--- src/rtl/pipe_pkg.sv ---
// Shared types and constants for the RV32I pipeline controller.
package pipe_pkg;

  localparam int unsigned REG_ADDR_W = 5;
  localparam logic [REG_ADDR_W-1:0] X0 = '0;

  typedef enum logic [0:0] {RUN, MEM_WAIT} state_e;

  // True when the ID instruction needs the value a load in EX has not produced yet.
  function automatic logic load_use_hit(
    input logic [REG_ADDR_W-1:0] id_rs1,
    input logic [REG_ADDR_W-1:0] id_rs2,
    input logic                  id_uses_rs2,
    input logic [REG_ADDR_W-1:0] ex_rd,
    input logic                  ex_mem_read
  );
    return ex_mem_read && (ex_rd != X0) &&
           ((ex_rd == id_rs1) || (id_uses_rs2 && (ex_rd == id_rs2)));
  endfunction

endpackage

--- src/rtl/pipeline_ctrl_if.sv ---
// Hazard inputs, stage controls and dmem handshake between the controller and the datapath.
interface pipeline_ctrl_if #(
  parameter int unsigned CNT_W = 32
);
  import pipe_pkg::*;

  logic [REG_ADDR_W-1:0] id_rs1;
  logic [REG_ADDR_W-1:0] id_rs2;
  logic                  id_uses_rs2;
  logic [REG_ADDR_W-1:0] ex_rd;
  logic                  ex_mem_read;
  logic                  is_branch;
  logic                  jump;
  logic                  mem_access;
  logic                  dmem_ack;

  logic                  pc_en;
  logic                  if_id_en;
  logic                  id_ex_en;
  logic                  ex_mem_en;
  logic                  mem_wb_en;
  logic                  if_id_flush;
  logic                  id_ex_flush;
  logic                  mem_wb_flush;
  logic                  dmem_req;
  logic                  dmem_timeout;
  logic [CNT_W-1:0]      stall_cnt;

  modport master (
    input  id_rs1, id_rs2, id_uses_rs2, ex_rd, ex_mem_read, is_branch, jump, mem_access,
           dmem_ack,
    output pc_en, if_id_en, id_ex_en, ex_mem_en, mem_wb_en, if_id_flush, id_ex_flush,
           mem_wb_flush, dmem_req, dmem_timeout, stall_cnt
  );

  modport slave (
    output id_rs1, id_rs2, id_uses_rs2, ex_rd, ex_mem_read, is_branch, jump, mem_access,
           dmem_ack,
    input  pc_en, if_id_en, id_ex_en, ex_mem_en, mem_wb_en, if_id_flush, id_ex_flush,
           mem_wb_flush, dmem_req, dmem_timeout, stall_cnt
  );

endinterface

--- src/rtl/sat_counter.sv ---
// Saturating up-counter with synchronous clear; holds at all-ones instead of wrapping.
module sat_counter #(
  parameter int unsigned CNT_W = 32
) (
  input  logic             clk,
  input  logic             clear,
  input  logic             inc,
  output logic [CNT_W-1:0] count
);

  logic [CNT_W-1:0] count_q;

  always_ff @(posedge clk) begin
    if (clear) begin
      count_q <= '0;
    end else if (inc && (count_q != '1)) begin
      count_q <= count_q + CNT_W'(1);
    end
  end

  assign count = count_q;

endmodule

--- src/rtl/pipeline_ctrl.sv ---
// RV32I 5-stage pipeline sequencer: stage enables/flushes for load-use, redirect and dmem waits.
module pipeline_ctrl
  import pipe_pkg::*;
#(
  parameter int unsigned TIMEOUT = 16,
  parameter int unsigned CNT_W   = 32
) (
  input  logic            clk,
  input  logic            rst_n,
  pipeline_ctrl_if.master bus
);

  localparam int unsigned WAIT_W = $clog2(TIMEOUT + 1);

  state_e              state_q, state_d;
  logic [WAIT_W-1:0]   wait_cnt_q, wait_cnt_d;

  logic load_use, redirect, freeze, timeout;
  logic pc_en, if_id_en, id_ex_en, ex_mem_en, mem_wb_en;
  logic if_id_flush, id_ex_flush, mem_wb_flush;
  logic dmem_req, dmem_timeout;

  always_comb begin
    load_use = load_use_hit(bus.id_rs1, bus.id_rs2, bus.id_uses_rs2, bus.ex_rd,
                            bus.ex_mem_read);
    redirect = bus.is_branch | bus.jump;
    freeze   = bus.mem_access & ~bus.dmem_ack;
    timeout  = (state_q == MEM_WAIT) && freeze && (wait_cnt_q == WAIT_W'(TIMEOUT - 1));

    pc_en        = 1'b1;
    if_id_en     = 1'b1;
    id_ex_en     = 1'b1;
    ex_mem_en    = 1'b1;
    mem_wb_en    = 1'b1;
    if_id_flush  = 1'b0;
    id_ex_flush  = 1'b0;
    mem_wb_flush = 1'b0;
    dmem_req     = bus.mem_access;
    dmem_timeout = 1'b0;
    state_d      = RUN;
    wait_cnt_d   = '0;

    if (!rst_n) begin
      pc_en        = 1'b0;
      if_id_en     = 1'b0;
      id_ex_en     = 1'b0;
      ex_mem_en    = 1'b0;
      mem_wb_en    = 1'b0;
      if_id_flush  = 1'b1;
      id_ex_flush  = 1'b1;
      mem_wb_flush = 1'b1;
      dmem_req     = 1'b0;
    end else if (freeze && !timeout) begin
      // Hold everything up to EX/MEM; MEM/WB takes a bubble while dmem is busy.
      pc_en        = 1'b0;
      if_id_en     = 1'b0;
      id_ex_en     = 1'b0;
      ex_mem_en    = 1'b0;
      mem_wb_flush = 1'b1;
      state_d      = MEM_WAIT;
      wait_cnt_d   = (state_q == RUN) ? WAIT_W'(1) : wait_cnt_q + WAIT_W'(1);
    end else begin
      if (redirect) begin
        // The squash also kills any load-use victim sitting in ID.
        if_id_flush = 1'b1;
        id_ex_flush = 1'b1;
      end else if (load_use) begin
        pc_en       = 1'b0;
        if_id_en    = 1'b0;
        id_ex_flush = 1'b1;
      end
      if (timeout) begin
        dmem_timeout = 1'b1;
        dmem_req     = 1'b0;
        mem_wb_flush = 1'b1;
      end
    end
  end

  always_ff @(posedge clk) begin
    if (!rst_n) begin
      state_q    <= RUN;
      wait_cnt_q <= '0;
    end else begin
      state_q    <= state_d;
      wait_cnt_q <= wait_cnt_d;
    end
  end

  sat_counter #(
    .CNT_W (CNT_W)
  ) u_stall_cnt (
    .clk   (clk),
    .clear (~rst_n),
    .inc   (~pc_en),
    .count (bus.stall_cnt)
  );

  assign bus.pc_en        = pc_en;
  assign bus.if_id_en     = if_id_en;
  assign bus.id_ex_en     = id_ex_en;
  assign bus.ex_mem_en    = ex_mem_en;
  assign bus.mem_wb_en    = mem_wb_en;
  assign bus.if_id_flush  = if_id_flush;
  assign bus.id_ex_flush  = id_ex_flush;
  assign bus.mem_wb_flush = mem_wb_flush;
  assign bus.dmem_req     = dmem_req;
  assign bus.dmem_timeout = dmem_timeout;

endmodule

--- src/flat_wrapper.sv ---
// flat-port wrapper written by rule: the top's interface ports become plain ports
module pipeline_ctrl_flat import pipe_pkg::*;
#(
  parameter int unsigned TIMEOUT = 16,
  parameter int unsigned CNT_W   = 32
)
  (clk, rst_n, bus_id_rs1, bus_id_rs2, bus_id_uses_rs2, bus_ex_rd, bus_ex_mem_read, bus_is_branch, bus_jump, bus_mem_access, bus_dmem_ack, bus_pc_en, bus_if_id_en, bus_id_ex_en, bus_ex_mem_en, bus_mem_wb_en, bus_if_id_flush, bus_id_ex_flush, bus_mem_wb_flush, bus_dmem_req, bus_dmem_timeout, bus_stall_cnt);
  pipeline_ctrl_if #(.CNT_W(CNT_W)) bus_i ();
  input  logic clk;
  input  logic rst_n;
  input wire logic [$bits(bus_i.id_rs1)-1:0] bus_id_rs1;
  input wire logic [$bits(bus_i.id_rs2)-1:0] bus_id_rs2;
  input wire logic [$bits(bus_i.id_uses_rs2)-1:0] bus_id_uses_rs2;
  input wire logic [$bits(bus_i.ex_rd)-1:0] bus_ex_rd;
  input wire logic [$bits(bus_i.ex_mem_read)-1:0] bus_ex_mem_read;
  input wire logic [$bits(bus_i.is_branch)-1:0] bus_is_branch;
  input wire logic [$bits(bus_i.jump)-1:0] bus_jump;
  input wire logic [$bits(bus_i.mem_access)-1:0] bus_mem_access;
  input wire logic [$bits(bus_i.dmem_ack)-1:0] bus_dmem_ack;
  output wire logic [$bits(bus_i.pc_en)-1:0] bus_pc_en;
  output wire logic [$bits(bus_i.if_id_en)-1:0] bus_if_id_en;
  output wire logic [$bits(bus_i.id_ex_en)-1:0] bus_id_ex_en;
  output wire logic [$bits(bus_i.ex_mem_en)-1:0] bus_ex_mem_en;
  output wire logic [$bits(bus_i.mem_wb_en)-1:0] bus_mem_wb_en;
  output wire logic [$bits(bus_i.if_id_flush)-1:0] bus_if_id_flush;
  output wire logic [$bits(bus_i.id_ex_flush)-1:0] bus_id_ex_flush;
  output wire logic [$bits(bus_i.mem_wb_flush)-1:0] bus_mem_wb_flush;
  output wire logic [$bits(bus_i.dmem_req)-1:0] bus_dmem_req;
  output wire logic [$bits(bus_i.dmem_timeout)-1:0] bus_dmem_timeout;
  output wire logic [$bits(bus_i.stall_cnt)-1:0] bus_stall_cnt;
  assign bus_i.id_rs1 = bus_id_rs1;
  assign bus_i.id_rs2 = bus_id_rs2;
  assign bus_i.id_uses_rs2 = bus_id_uses_rs2;
  assign bus_i.ex_rd = bus_ex_rd;
  assign bus_i.ex_mem_read = bus_ex_mem_read;
  assign bus_i.is_branch = bus_is_branch;
  assign bus_i.jump = bus_jump;
  assign bus_i.mem_access = bus_mem_access;
  assign bus_i.dmem_ack = bus_dmem_ack;
  assign bus_pc_en = bus_i.pc_en;
  assign bus_if_id_en = bus_i.if_id_en;
  assign bus_id_ex_en = bus_i.id_ex_en;
  assign bus_ex_mem_en = bus_i.ex_mem_en;
  assign bus_mem_wb_en = bus_i.mem_wb_en;
  assign bus_if_id_flush = bus_i.if_id_flush;
  assign bus_id_ex_flush = bus_i.id_ex_flush;
  assign bus_mem_wb_flush = bus_i.mem_wb_flush;
  assign bus_dmem_req = bus_i.dmem_req;
  assign bus_dmem_timeout = bus_i.dmem_timeout;
  assign bus_stall_cnt = bus_i.stall_cnt;
  pipeline_ctrl #(.TIMEOUT(TIMEOUT), .CNT_W(CNT_W)) u_core (.clk(clk), .rst_n(rst_n), .bus(bus_i));
endmodule
--- config.mk ---
export PLATFORM = ihp-sg13g2
export DESIGN_NAME = pipeline_ctrl_flat
export DESIGN_NICKNAME = d
export VERILOG_FILES = /design/src/rtl/pipe_pkg.sv /design/src/rtl/pipeline_ctrl_if.sv /design/src/rtl/sat_counter.sv /design/src/rtl/pipeline_ctrl.sv /design/src/flat_wrapper.sv
export SDC_FILE = /design/constraint.sdc
export NUM_CORES = 1
export LEC_CHECK = 0
export ABC_AREA = 1
export BUFFER_PORTS_ARGS = -buffer_cell sg13g2_buf_2
export CORE_UTILIZATION = 31
export DETAILED_ROUTE_END_ITERATION = 6
export HOLD_SLACK_MARGIN = 0.03
export PLACE_DENSITY = 0.6
export SLEW_MARGIN = 20
export SYNTH_ARGS = -nofsm -noshare
export SYNTH_HDL_FRONTEND = slang
export SYNTH_SLANG_ARGS = --single-unit
--- constraint.sdc ---
create_clock -name clk -period 2 [get_ports clk]
set_input_delay 0.2 -clock clk [delete_from_list [all_inputs] [get_ports clk]]
set_output_delay 0.2 -clock clk [all_outputs]
set_load 0.02 [all_outputs]
==> results of run 1 <==
timing repair:
item | in CTS | in global routing
setup endpoints to repair | 31 | 34
pin swaps | 7 | 12
gates resized for setup | 14 | 30
setup buffers | 54 | 7
state kept, by name (all words and copies together) (netlist names):
register	count
u_core.wait_cnt_q	5
u_core.u_stall_cnt.count	32
u_core.state_q	1
layer usage:
layer	up-vias	wire, um	global-route usage (%)
Metal2	1042	5257	14.83
Metal4	0	226	0.1571
Metal1	1331	-	-
Metal5	-	0	0
Metal3	48	4174	8.664
area by class of cell:
cell class	count	share of cell area (%)
clock buffer	14	2.810
clock inverter	2	0.1833
inverter	41	3.848
multi-input combinational	217	36.13
sequential	38	31.46
tie	38	4.643
timing repair buffer	140	20.92
critical path, cell delays in order, from the launching register on:
cell and delay (ns):
dfrbpq_2 0.19, nand2_2 0.06, nor3_2 0.10, buf_1 0.09, nand4_1 0.15, nor3_2 0.11
nand4_1 0.15, nor3_2 0.13, nand4_1 0.16, nor3_2 0.11, nand3_1 0.13, nor3_2 0.10
nand3_1 0.11, buf_4 0.11, buf_4 0.08, buf_16 0.08, nand3_1 0.04, buf_1 0.09
a21oi_2 0.05
logic make-up (layout without fill, tap and decap cells):
kind of cell,count (synthesis),count (layout),share of synthesized area [%]
xor+xnor,15,15,5.135
other cells,1,38,0.1712
buf+inv,55,197,8.601
simple gates,166,166,33.76
flops,38,38,43.90
compound gates,36,36,8.430
worst min path at each step:
stage                               startpoint                            to
after floorplan           u_core.wait_cnt_q[0]          u_core.wait_cnt_q[0]
after global placement    u_core.wait_cnt_q[0]          u_core.wait_cnt_q[0]
after detailed placement  u_core.wait_cnt_q[0]          u_core.wait_cnt_q[0]
after CTS                                rst_n  u_core.u_stall_cnt.count[17]
after global routing                     rst_n  u_core.u_stall_cnt.count[17]
final                                    rst_n  u_core.u_stall_cnt.count[17]
cells in the mapped netlist (6+ instances only):
library cell  number
inv_1             41
a21oi_1           26
nand2_2            7
nor2b_1            7
xnor2_1            8
xor2_1             7
nand2_1           56
nor2_1            37
dfrbpq_1          38
nor3_2             6
nand3_1           24
nand4_1            6
nor3_1             8
buf_1              9
metrics by stage:
step,TNS (ns),hold slack [ns],std cells
detailed placement,-2.195,0.2837,435
CTS,-1.259,0.1865,492
floorplan,-2.638,0.2594,348
finish,-3.867,0.1963,490
global route,-10.89,0.1954,490
global placement,0,0.2797,435
power by group through the flow:
stage	Sequential, mW	Combinational (mW)	Clock (mW)
CTS	1.05	0.136	0.389
global placement	1.06	0.131	0
finish	1.05	0.143	0.374
detailed placement	1.06	0.133	0
floorplan	1.07	0.0711	0
global route	1.05	0.159	0.426
==> impl_metrics.env, run 1 <==
export IMPL_status="finished with violations"
export IMPL_violations="setup timing"
export IMPL_syn_avg_cell_area_um2=13.63
export IMPL_min_path_cells=3
export IMPL_critical_path_class="reg2reg"
export IMPL_yosys_top_cells_area="dfrbpq_1, nand2_1, nor2_1"
export IMPL_final_common_cell="buf_1"
export IMPL_vias_per_cell=4.941
export IMPL_worstSetupEndpointType="flop"
export IMPL_drtIter0Drc=133
export IMPL_route_detailed_drc=0
export IMPL_ctsHoldBuffers=0
export IMPL_power_share_clock_pct=23.9
export IMPL_wl_um=9658
export IMPL_cp_endpoint="u_core.u_stall_cnt.count[10]"
export IMPL_syn_area_um2=4240
export IMPL_finalSetupViolCount=31
export IMPL_power_mw=1.564
export IMPL_p_int_mw=1.294
export IMPL_die_w_um=152.0
export IMPL_cp_data_arrival_time_ns=2.29
export IMPL_gp_congestion=0.5810
export IMPL_yosys_warnings=1
export IMPL_drtPass1Iterations=4
export IMPL_regArea_um2=1869
export IMPL_preCtsSetupSlack_ns=-0.08955
export IMPL_chipHeight_um=152.0
export IMPL_area_delta_synth_final_pct=40.09
export IMPL_drive_above_1_share_pct=29.18
export IMPL_hold_class="in2reg"
export IMPL_cts_sinks=38
export IMPL_antenna_found_initial=0
export IMPL_finalCritPeriodShare_pct=108.9
export IMPL_n_fill_cell=861
export IMPL_power_frac_seq_pct=66.9
export IMPL_max_vdd_ir_drop_v=0.003367
export IMPL_clock_fmax_ghz=0.4592
export IMPL_track_usage_pct=5.720
export IMPL_grt_ovfl_total=0
export IMPL_ys_ff_latch=38
export IMPL_multi_input_area_um2=2146
export IMPL_synthDistinctLibCells=28
export IMPL_path_clk_slew_ns=0.04
export IMPL_r2r_start="u_core.u_stall_cnt.count[1]"
export IMPL_drv_fanout=0
export IMPL_design_area_um2=5940
export IMPL_post_dp_cell_area_um2=5287
export IMPL_synth_largest_area_cell="dfrbpq_1"
export IMPL_antenna_cells=0
export IMPL_ys_seq_area_share_pct=43.90
export IMPL_period_minus_slack_ns=2.177
export IMPL_syn_inst=311
export IMPL_slew_viol_final=0
export IMPL_grt_pass1_wl_um=15020
export IMPL_max_cap_violations=0
export IMPL_leakage_nw=472.9
export IMPL_layout_common_cells="buf_1, buf_2, nand2_1, inv_1, tiehi"
export IMPL_layout_setup_ws_ns=-0.1775
export IMPL_ant_nets=0
export IMPL_switchingPower_mw=0.2690
export IMPL_ios=65
export IMPL_dp_hpwl_um=7150
export IMPL_rows=30
export IMPL_hold_viol_final=0
export IMPL_coreArea_um2=13230
export IMPL_powerDensity_nw_per_um2=263.2
export IMPL_io_buffers=64
export IMPL_cp_max_fo=8
export IMPL_clock_latency_ns=0.22
export IMPL_reg2reg_to="u_core.u_stall_cnt.count[10]"
export IMPL_crit_start="u_core.u_stall_cnt.count[1]"
export IMPL_cts_tree="done"
export IMPL_taps=0
export IMPL_grt_pass1_vias=2447
export IMPL_cts_root_buf="buf_4"
export IMPL_start_kind="flop"
export IMPL_routedWlPerCell_um=19.71
export IMPL_combPwrFrac_pct=9.2
export IMPL_utilization_pct=44.91
export IMPL_cts_buffers=9
export IMPL_netlist_area_leader_share_pct=43.90
export IMPL_cts_max_path_buffers=2
export IMPL_grt_max_degree=9
export IMPL_ys_flop_type="dfrbpq_1"
export IMPL_ctsHtreeMaxLevel=3
export IMPL_reg2reg_depth=18
export IMPL_max_slew_margin_rel_pct=88.76
export IMPL_cp_data_required_time_ns=2.11
export IMPL_switching_share_pct=17.20
export IMPL_final_nets=508
export IMPL_dieArea_um2=23090
export IMPL_rsz0062_at_grt="true"
export IMPL_reg2reg_setup_slack_ns=-0.18
export IMPL_finClkSkew_ns=0.006365
export IMPL_worst_pin_slew_ns=0.2817
export IMPL_initial_core_util_pct=32.06
export IMPL_via_count=2421
Power figures use the tool's default switching activity.
==> run 2, diff against run 1 <==
--- a/config.mk
+++ b/config.mk
@@ -11,6 +11,7 @@
 export DETAILED_ROUTE_END_ITERATION = 6
 export HOLD_SLACK_MARGIN = 0.03
 export PLACE_DENSITY = 0.6
+export SKIP_CTS_REPAIR_TIMING = 1
 export SLEW_MARGIN = 20
 export SYNTH_ARGS = -nofsm -noshare
 export SYNTH_HDL_FRONTEND = slang
==> run 2 against run 1 <==
Against the previous run:
- the run still ends with setup timing unresolved
- clock-buffer cell count stayed put
- sequential power hardly changed
- design area is 3.6% lower
- worst setup slack better by 0.089 ns
- hold slack worse by 0.0024 ns
- total power hardly changed
- final cell count is 4.3% lower
- first-iteration DRC count is 23% lower
- clock skew hardly changed
==> impl_metrics.env, run 2 (synthesis gave the netlist of run 1 again) <==
export IMPL_wl_um=9220
export IMPL_status="finished with violations"
export IMPL_layout_common_cells="buf_2, buf_1, nand2_1, inv_1, tiehi"
export IMPL_powerDensity_nw_per_um2=272.8
export IMPL_cpMaxStageDelayCell="dfrbpq_2"
export IMPL_period_minus_slack_ns=2.088
export IMPL_final_common_cell="buf_2"
export IMPL_chipHeight_um=152.0
export IMPL_finalSetupViolCount=30
export IMPL_ios=65
export IMPL_die_w_um=152.0
export IMPL_leakage_nw=482.6
export IMPL_finalCritPeriodShare_pct=104.4
export IMPL_gp_congestion=0.5810
export IMPL_final_setup_tns_ns=-1.411
export IMPL_path_buf_inv=14
export IMPL_rows=30
export IMPL_antenna_cells=0
export IMPL_start_kind="flop"
export IMPL_rsz0062_at_grt="true"
export IMPL_dp_hpwl_um=7150
export IMPL_vias_per_cell=4.904
export IMPL_cp_data_arrival_time_ns=2.20
export IMPL_crit_chain="nand2_2 > nor3_2 > nand4_1 > nor3_2 > buf_1 > buf_1 > buf_1 > buf_1 > buf_1 > buf_1 > buf_1 > buf_1 > buf_1 > buf_1 > buf_1 > buf_1 > buf_1 > inv_1 > nor2b_1 > and3_1 > nand2_1 > nand2b_1 > and2_1"
export IMPL_cp_data_required_time_ns=2.11
export IMPL_ant_nets=0
export IMPL_route_detailed_drc=0
export IMPL_cts_buffers=9
export IMPL_cp_slowest_stage_delay_ns=0.19
export IMPL_initial_core_util_pct=32.06
export IMPL_cp_common_cell="buf_1"
export IMPL_finClkSkew_ns=0.006414
export IMPL_max_slew_margin_rel_pct=89.36
export IMPL_cts_sinks=38
export IMPL_routedWlPerCell_um=19.66
export IMPL_clock_fmax_ghz=0.4788
export IMPL_dieArea_um2=23090
export IMPL_area_delta_synth_final_pct=35.05
export IMPL_path_delay_family="buffers and inverters"
export IMPL_drtPass1Iterations=4
export IMPL_final_nets=487
export IMPL_cp_max_fo=2
export IMPL_critical_path_class="reg2reg"
export IMPL_cts_max_path_buffers=2
export IMPL_via_count=2300
export IMPL_drv_fanout=0
export IMPL_hold_class="in2reg"
export IMPL_slew_viol_final=0
export IMPL_grt_pass1_wl_um=13760
export IMPL_io_buffers=64
export IMPL_grt_ovfl_total=0
export IMPL_coreArea_um2=13230
export IMPL_cts_root_buf="buf_4"
export IMPL_antenna_found_initial=0
export IMPL_taps=0
export IMPL_worstSetupEndpointType="flop"
export IMPL_drive_above_1_share_pct=28.57
export IMPL_grt_pass1_vias=2273
export IMPL_largest_reg_flops=32
export IMPL_layout_setup_ws_ns=-0.08845
export IMPL_ctsHtreeMaxLevel=3
export IMPL_clock_latency_ns=0.22
export IMPL_worst_pin_slew_ns=0.2669
export IMPL_max_cap_violations=0
export IMPL_track_usage_pct=5.243
export IMPL_hold_viol_final=0
export IMPL_utilization_pct=43.29
export IMPL_max_vdd_ir_drop_v=0.003313
export IMPL_grt_max_degree=9
export IMPL_violations="setup timing"
export IMPL_cts_tree="done"
export IMPL_drtIter0Drc=102
export IMPL_path_clk_slew_ns=0.04
==> run 2: cell count changes in the layout (fill, tap and decap cells not counted), moves of 2 or more <==
cell     previous run  this run
nand2_2            23        21
buf_1              71        52
nand2_1            40        42
nor2_2              8         6
nor2_1             29        31
==> run 2: power by group <==
group / switching, mW / internal (mW) / total (mW)
logic: 0.0851 / 0.0575 / 0.143
clock network: 0.177 / 0.196 / 0.373
registers: 0.00516 / 1.04 / 1.05
total: 0.267 / 1.29 / 1.56
==> run 2: routing by layer <==
| layer | up-vias | routed length, um | GRT usage [%] |
|---|---|---|---|
| Metal3 | 20 | 4107 | 8.440 |
| Metal2 | 989 | 5028 | 13.08 |
| Metal4 | 0 | 84 | 0 |
| Metal1 | 1291 | - | - |
| Metal5 | - | 0 | 0 |
==> run 2: final timing paths <==
| kind | start | to | slack [ns] | cells past startpoint |
|---|---|---|---|---|
| max reg2reg | u_core.u_stall_cnt.count[1] | u_core.u_stall_cnt.count[11] | -0.09 | 23 |
| min reg2reg | u_core.wait_cnt_q[0] | u_core.wait_cnt_q[0] | 0.29 | 1 |
| max | u_core.u_stall_cnt.count[1] | u_core.u_stall_cnt.count[11] | -0.09 | 23 |
| min | rst_n | u_core.u_stall_cnt.count[17] | 0.19 | 3 |
==> run 2: area by class of cell <==
cell class / instances / area, um2
Fill cell: 879 / 7501
Multi-Input combinational cell: 217 / 2117
Sequential cell: 38 / 1869
Timing Repair Buffer: 119 / 1060
Tie cell: 38 / 275.8
Inverter: 41 / 226.8
Clock buffer: 14 / 166.9
Clock inverter: 2 / 10.89
==> run 2: worst register-to-register path: cells and delay by family (launching register included) <==
family,cells,stage delay [ns]
and+or+nand+nor,9,0.86
buffers and inverters,14,0.93
DFF,1,0.19
==> run 2: through the flow <==
stage / power [mW] / cells / cell area [um2] / hold slack [ns] / worst slack, ns
2_1_floorplan: 1.136 / 348 / 4516 / 0.2594 / -0.1114
3_3_place_gp: 1.190 / 435 / 5287 / 0.2797 / 0.008288
3_5_place_dp: 1.192 / 435 / 5287 / 0.2837 / -0.08955
4_1_cts: 1.568 / 451 / 5465 / 0.1910 / -0.1179
5_1_grt: 1.630 / 469 / 5726 / 0.1947 / -0.3351
6_report: 1.562 / 469 / 5726 / 0.1939 / -0.08845
==> run 3, diff against run 2 <==
==> constraint.sdc (replaced) <==
create_clock -name clk -period 2 [get_ports clk]
set_input_delay 0.2 -clock clk [delete_from_list [all_inputs] [get_ports clk]]
set_output_delay 0.2 -clock clk [all_outputs]
set_load 0.05 [all_outputs]
==> run 3 against run 2 <==
Against the previous run:
- the run still ends with setup timing unresolved
- critical endpoint is now u_core.u_stall_cnt.count[23]
- core utilization down 0.64 points
- hold slack worse by 0.024 ns
- critical path depth is 7 lower
==> impl_metrics.env, run 3 (synthesis gave the netlist of run 1 again) <==
export IMPL_hold_class="in2reg"
export IMPL_cts_buffers=9
export IMPL_power_mw=1.601
export IMPL_ctsHtreeMaxLevel=3
export IMPL_slew_viol_final=0
export IMPL_cts_tree="done"
export IMPL_layout_setup_ws_ns=-0.07079
export IMPL_ant_nets=0
export IMPL_largest_reg_flops=32
export IMPL_rows=30
export IMPL_cp_data_arrival_time_ns=2.18
export IMPL_switchingPower_mw=0.3037
export IMPL_reg2reg_depth=16
export IMPL_switching_share_pct=18.97
export IMPL_n_fill_cell=843
export IMPL_combPwrFrac_pct=10.5
export IMPL_dp_hpwl_um=7213
export IMPL_worstSetupEndpointType="flop"
export IMPL_cts_root_buf="buf_4"
export IMPL_area_delta_synth_final_pct=33.03
export IMPL_leakage_nw=495.6
export IMPL_preCtsSetupSlack_ns=-0.09929
export IMPL_finalSetupViolCount=29
export IMPL_drv_fanout=0
export IMPL_grt_pass1_wl_um=14180
export IMPL_max_slew_margin_rel_pct=89.61
export IMPL_power_frac_seq_pct=65.3
export IMPL_status="finished with violations"
export IMPL_drtPass1Iterations=4
export IMPL_clock_fmax_ghz=0.4829
export IMPL_power_share_clock_pct=24.2
export IMPL_dieArea_um2=23090
export IMPL_chipHeight_um=152.0
export IMPL_layout_common_cells="buf_2, nand2_1, inv_1, buf_1, tiehi"
export IMPL_cts_sinks=38
export IMPL_design_area_um2=5641
export IMPL_drive_above_1_share_pct=28.91
export IMPL_io_buffers=64
export IMPL_reg2reg_to="u_core.u_stall_cnt.count[23]"
export IMPL_track_usage_pct=5.405
export IMPL_rsz0062_at_grt="true"
export IMPL_r2r_start="u_core.u_stall_cnt.count[1]"
export IMPL_finalCritPeriodShare_pct=103.5
export IMPL_final_nets=478
export IMPL_die_w_um=152.0
export IMPL_dp_cells=436
export IMPL_cts_max_path_buffers=2
export IMPL_powerDensity_nw_per_um2=283.8
export IMPL_p_int_mw=1.297
export IMPL_start_kind="flop"
export IMPL_hold_viol_final=0
export IMPL_drtIter0Drc=83
export IMPL_grt_max_degree=9
export IMPL_grt_ovfl_total=0
export IMPL_grt_pass1_vias=2309
export IMPL_initial_core_util_pct=32.06
export IMPL_ios=65
export IMPL_violations="setup timing"
export IMPL_antenna_found_initial=0
export IMPL_vias_per_cell=4.917
export IMPL_coreArea_um2=13230
export IMPL_finClkSkew_ns=0.004333
export IMPL_path_clk_slew_ns=0.04
export IMPL_utilization_pct=42.65
export IMPL_reg2reg_setup_slack_ns=-0.07
export IMPL_min_from="rst_n"
export IMPL_post_dp_cell_area_um2=5296
export IMPL_antenna_cells=0
export IMPL_cp_data_required_time_ns=2.11
export IMPL_worst_pin_slew_ns=0.2605
export IMPL_period_minus_slack_ns=2.071
export IMPL_cp_max_fo=8
export IMPL_via_count=2262
export IMPL_final_cell_count_no_fill=460
export IMPL_clock_latency_ns=0.23
export IMPL_final_common_cell="buf_2"
export IMPL_taps=0
export IMPL_routedWlPerCell_um=19.64
export IMPL_critical_path_class="reg2reg"
export IMPL_wl_um=9034
export IMPL_max_cap_violations=0
export IMPL_route_detailed_drc=0
export IMPL_max_vdd_ir_drop_v=0.002603
export IMPL_min_path_cells=3
export IMPL_holdPathEnd="u_core.u_stall_cnt.count[30]"
export IMPL_gp_congestion=0.5112
-- run 3: changes by cell type in the layout (fill, tap and decap cells not counted), sizes merged --
| cell | change |
|---|---|
| buf | -9 |
-- run 3: worst max-delay path by stage --
stage                                              end  cells after the start                        start  slack [ns]
after global routing      u_core.u_stall_cnt.count[23]                     16  u_core.u_stall_cnt.count[1]       -0.36
after CTS                 u_core.u_stall_cnt.count[17]                     17  u_core.u_stall_cnt.count[2]       -0.12
after detailed placement  u_core.u_stall_cnt.count[15]                     17  u_core.u_stall_cnt.count[1]        -0.1
after floorplan           u_core.u_stall_cnt.count[25]                     16  u_core.u_stall_cnt.count[0]       -0.22
after global placement     u_core.u_stall_cnt.count[6]                     15  u_core.u_stall_cnt.count[2]       0.004
final                     u_core.u_stall_cnt.count[23]                     16  u_core.u_stall_cnt.count[1]       -0.07
-- run 3: cell type report --
class / count / area, um2 / area share [%]
Clock buffer: 14 / 166.9 / 2.959
Clock inverter: 2 / 10.89 / 0.1930
Inverter: 41 / 226.8 / 4.021
Multi-Input combinational cell: 217 / 2096 / 37.15
Sequential cell: 38 / 1869 / 33.13
Tie cell: 38 / 275.8 / 4.889
Timing Repair Buffer: 110 / 996.1 / 17.66
-- run 3: stage by stage --
step / TNS (ns) / hold WS (ns)
2_1_floorplan: -6.044 / 0.2594
3_3_place_gp: 0 / 0.2732
3_5_place_dp: -2.165 / 0.2772
4_1_cts: -2.971 / 0.1580
5_1_grt: -10.11 / 0.1526
6_report: -1.321 / 0.1704
-- run 3: routing by layer --
metal	global-route usage [%]	routed length, um	vias up
Metal5	0	17	-
Metal4	0	127	3
Metal3	8.619	3815	24
Metal2	13.59	5073	958
Metal1	-	-	1277
-- run 3: power groups by stage --
stage               clock network [mW]  logic (mW)  registers, mW
finish                           0.387       0.168           1.05
global route                     0.441       0.184           1.04
CTS                              0.405       0.159           1.04
detailed placement                   0       0.158           1.06
global placement                     0       0.157           1.06
floorplan                            0      0.0831           1.08
-- run 3: worst max-delay path, stage by stage, from the launching register on --
cell and delay (ns):
dfrbpq_2 0.19, nand2_2 0.06, nor3_2 0.08, nand4_1 0.17, nor3_2 0.11, nand4_1 0.17
nor3_2 0.10, nand4_1 0.16, nor3_2 0.11, nand3_1 0.15, nor3_2 0.11, nand3_1 0.11
buf_4 0.13, buf_4 0.10, nand2_1 0.05, nand2_1 0.06, a21oi_2 0.07
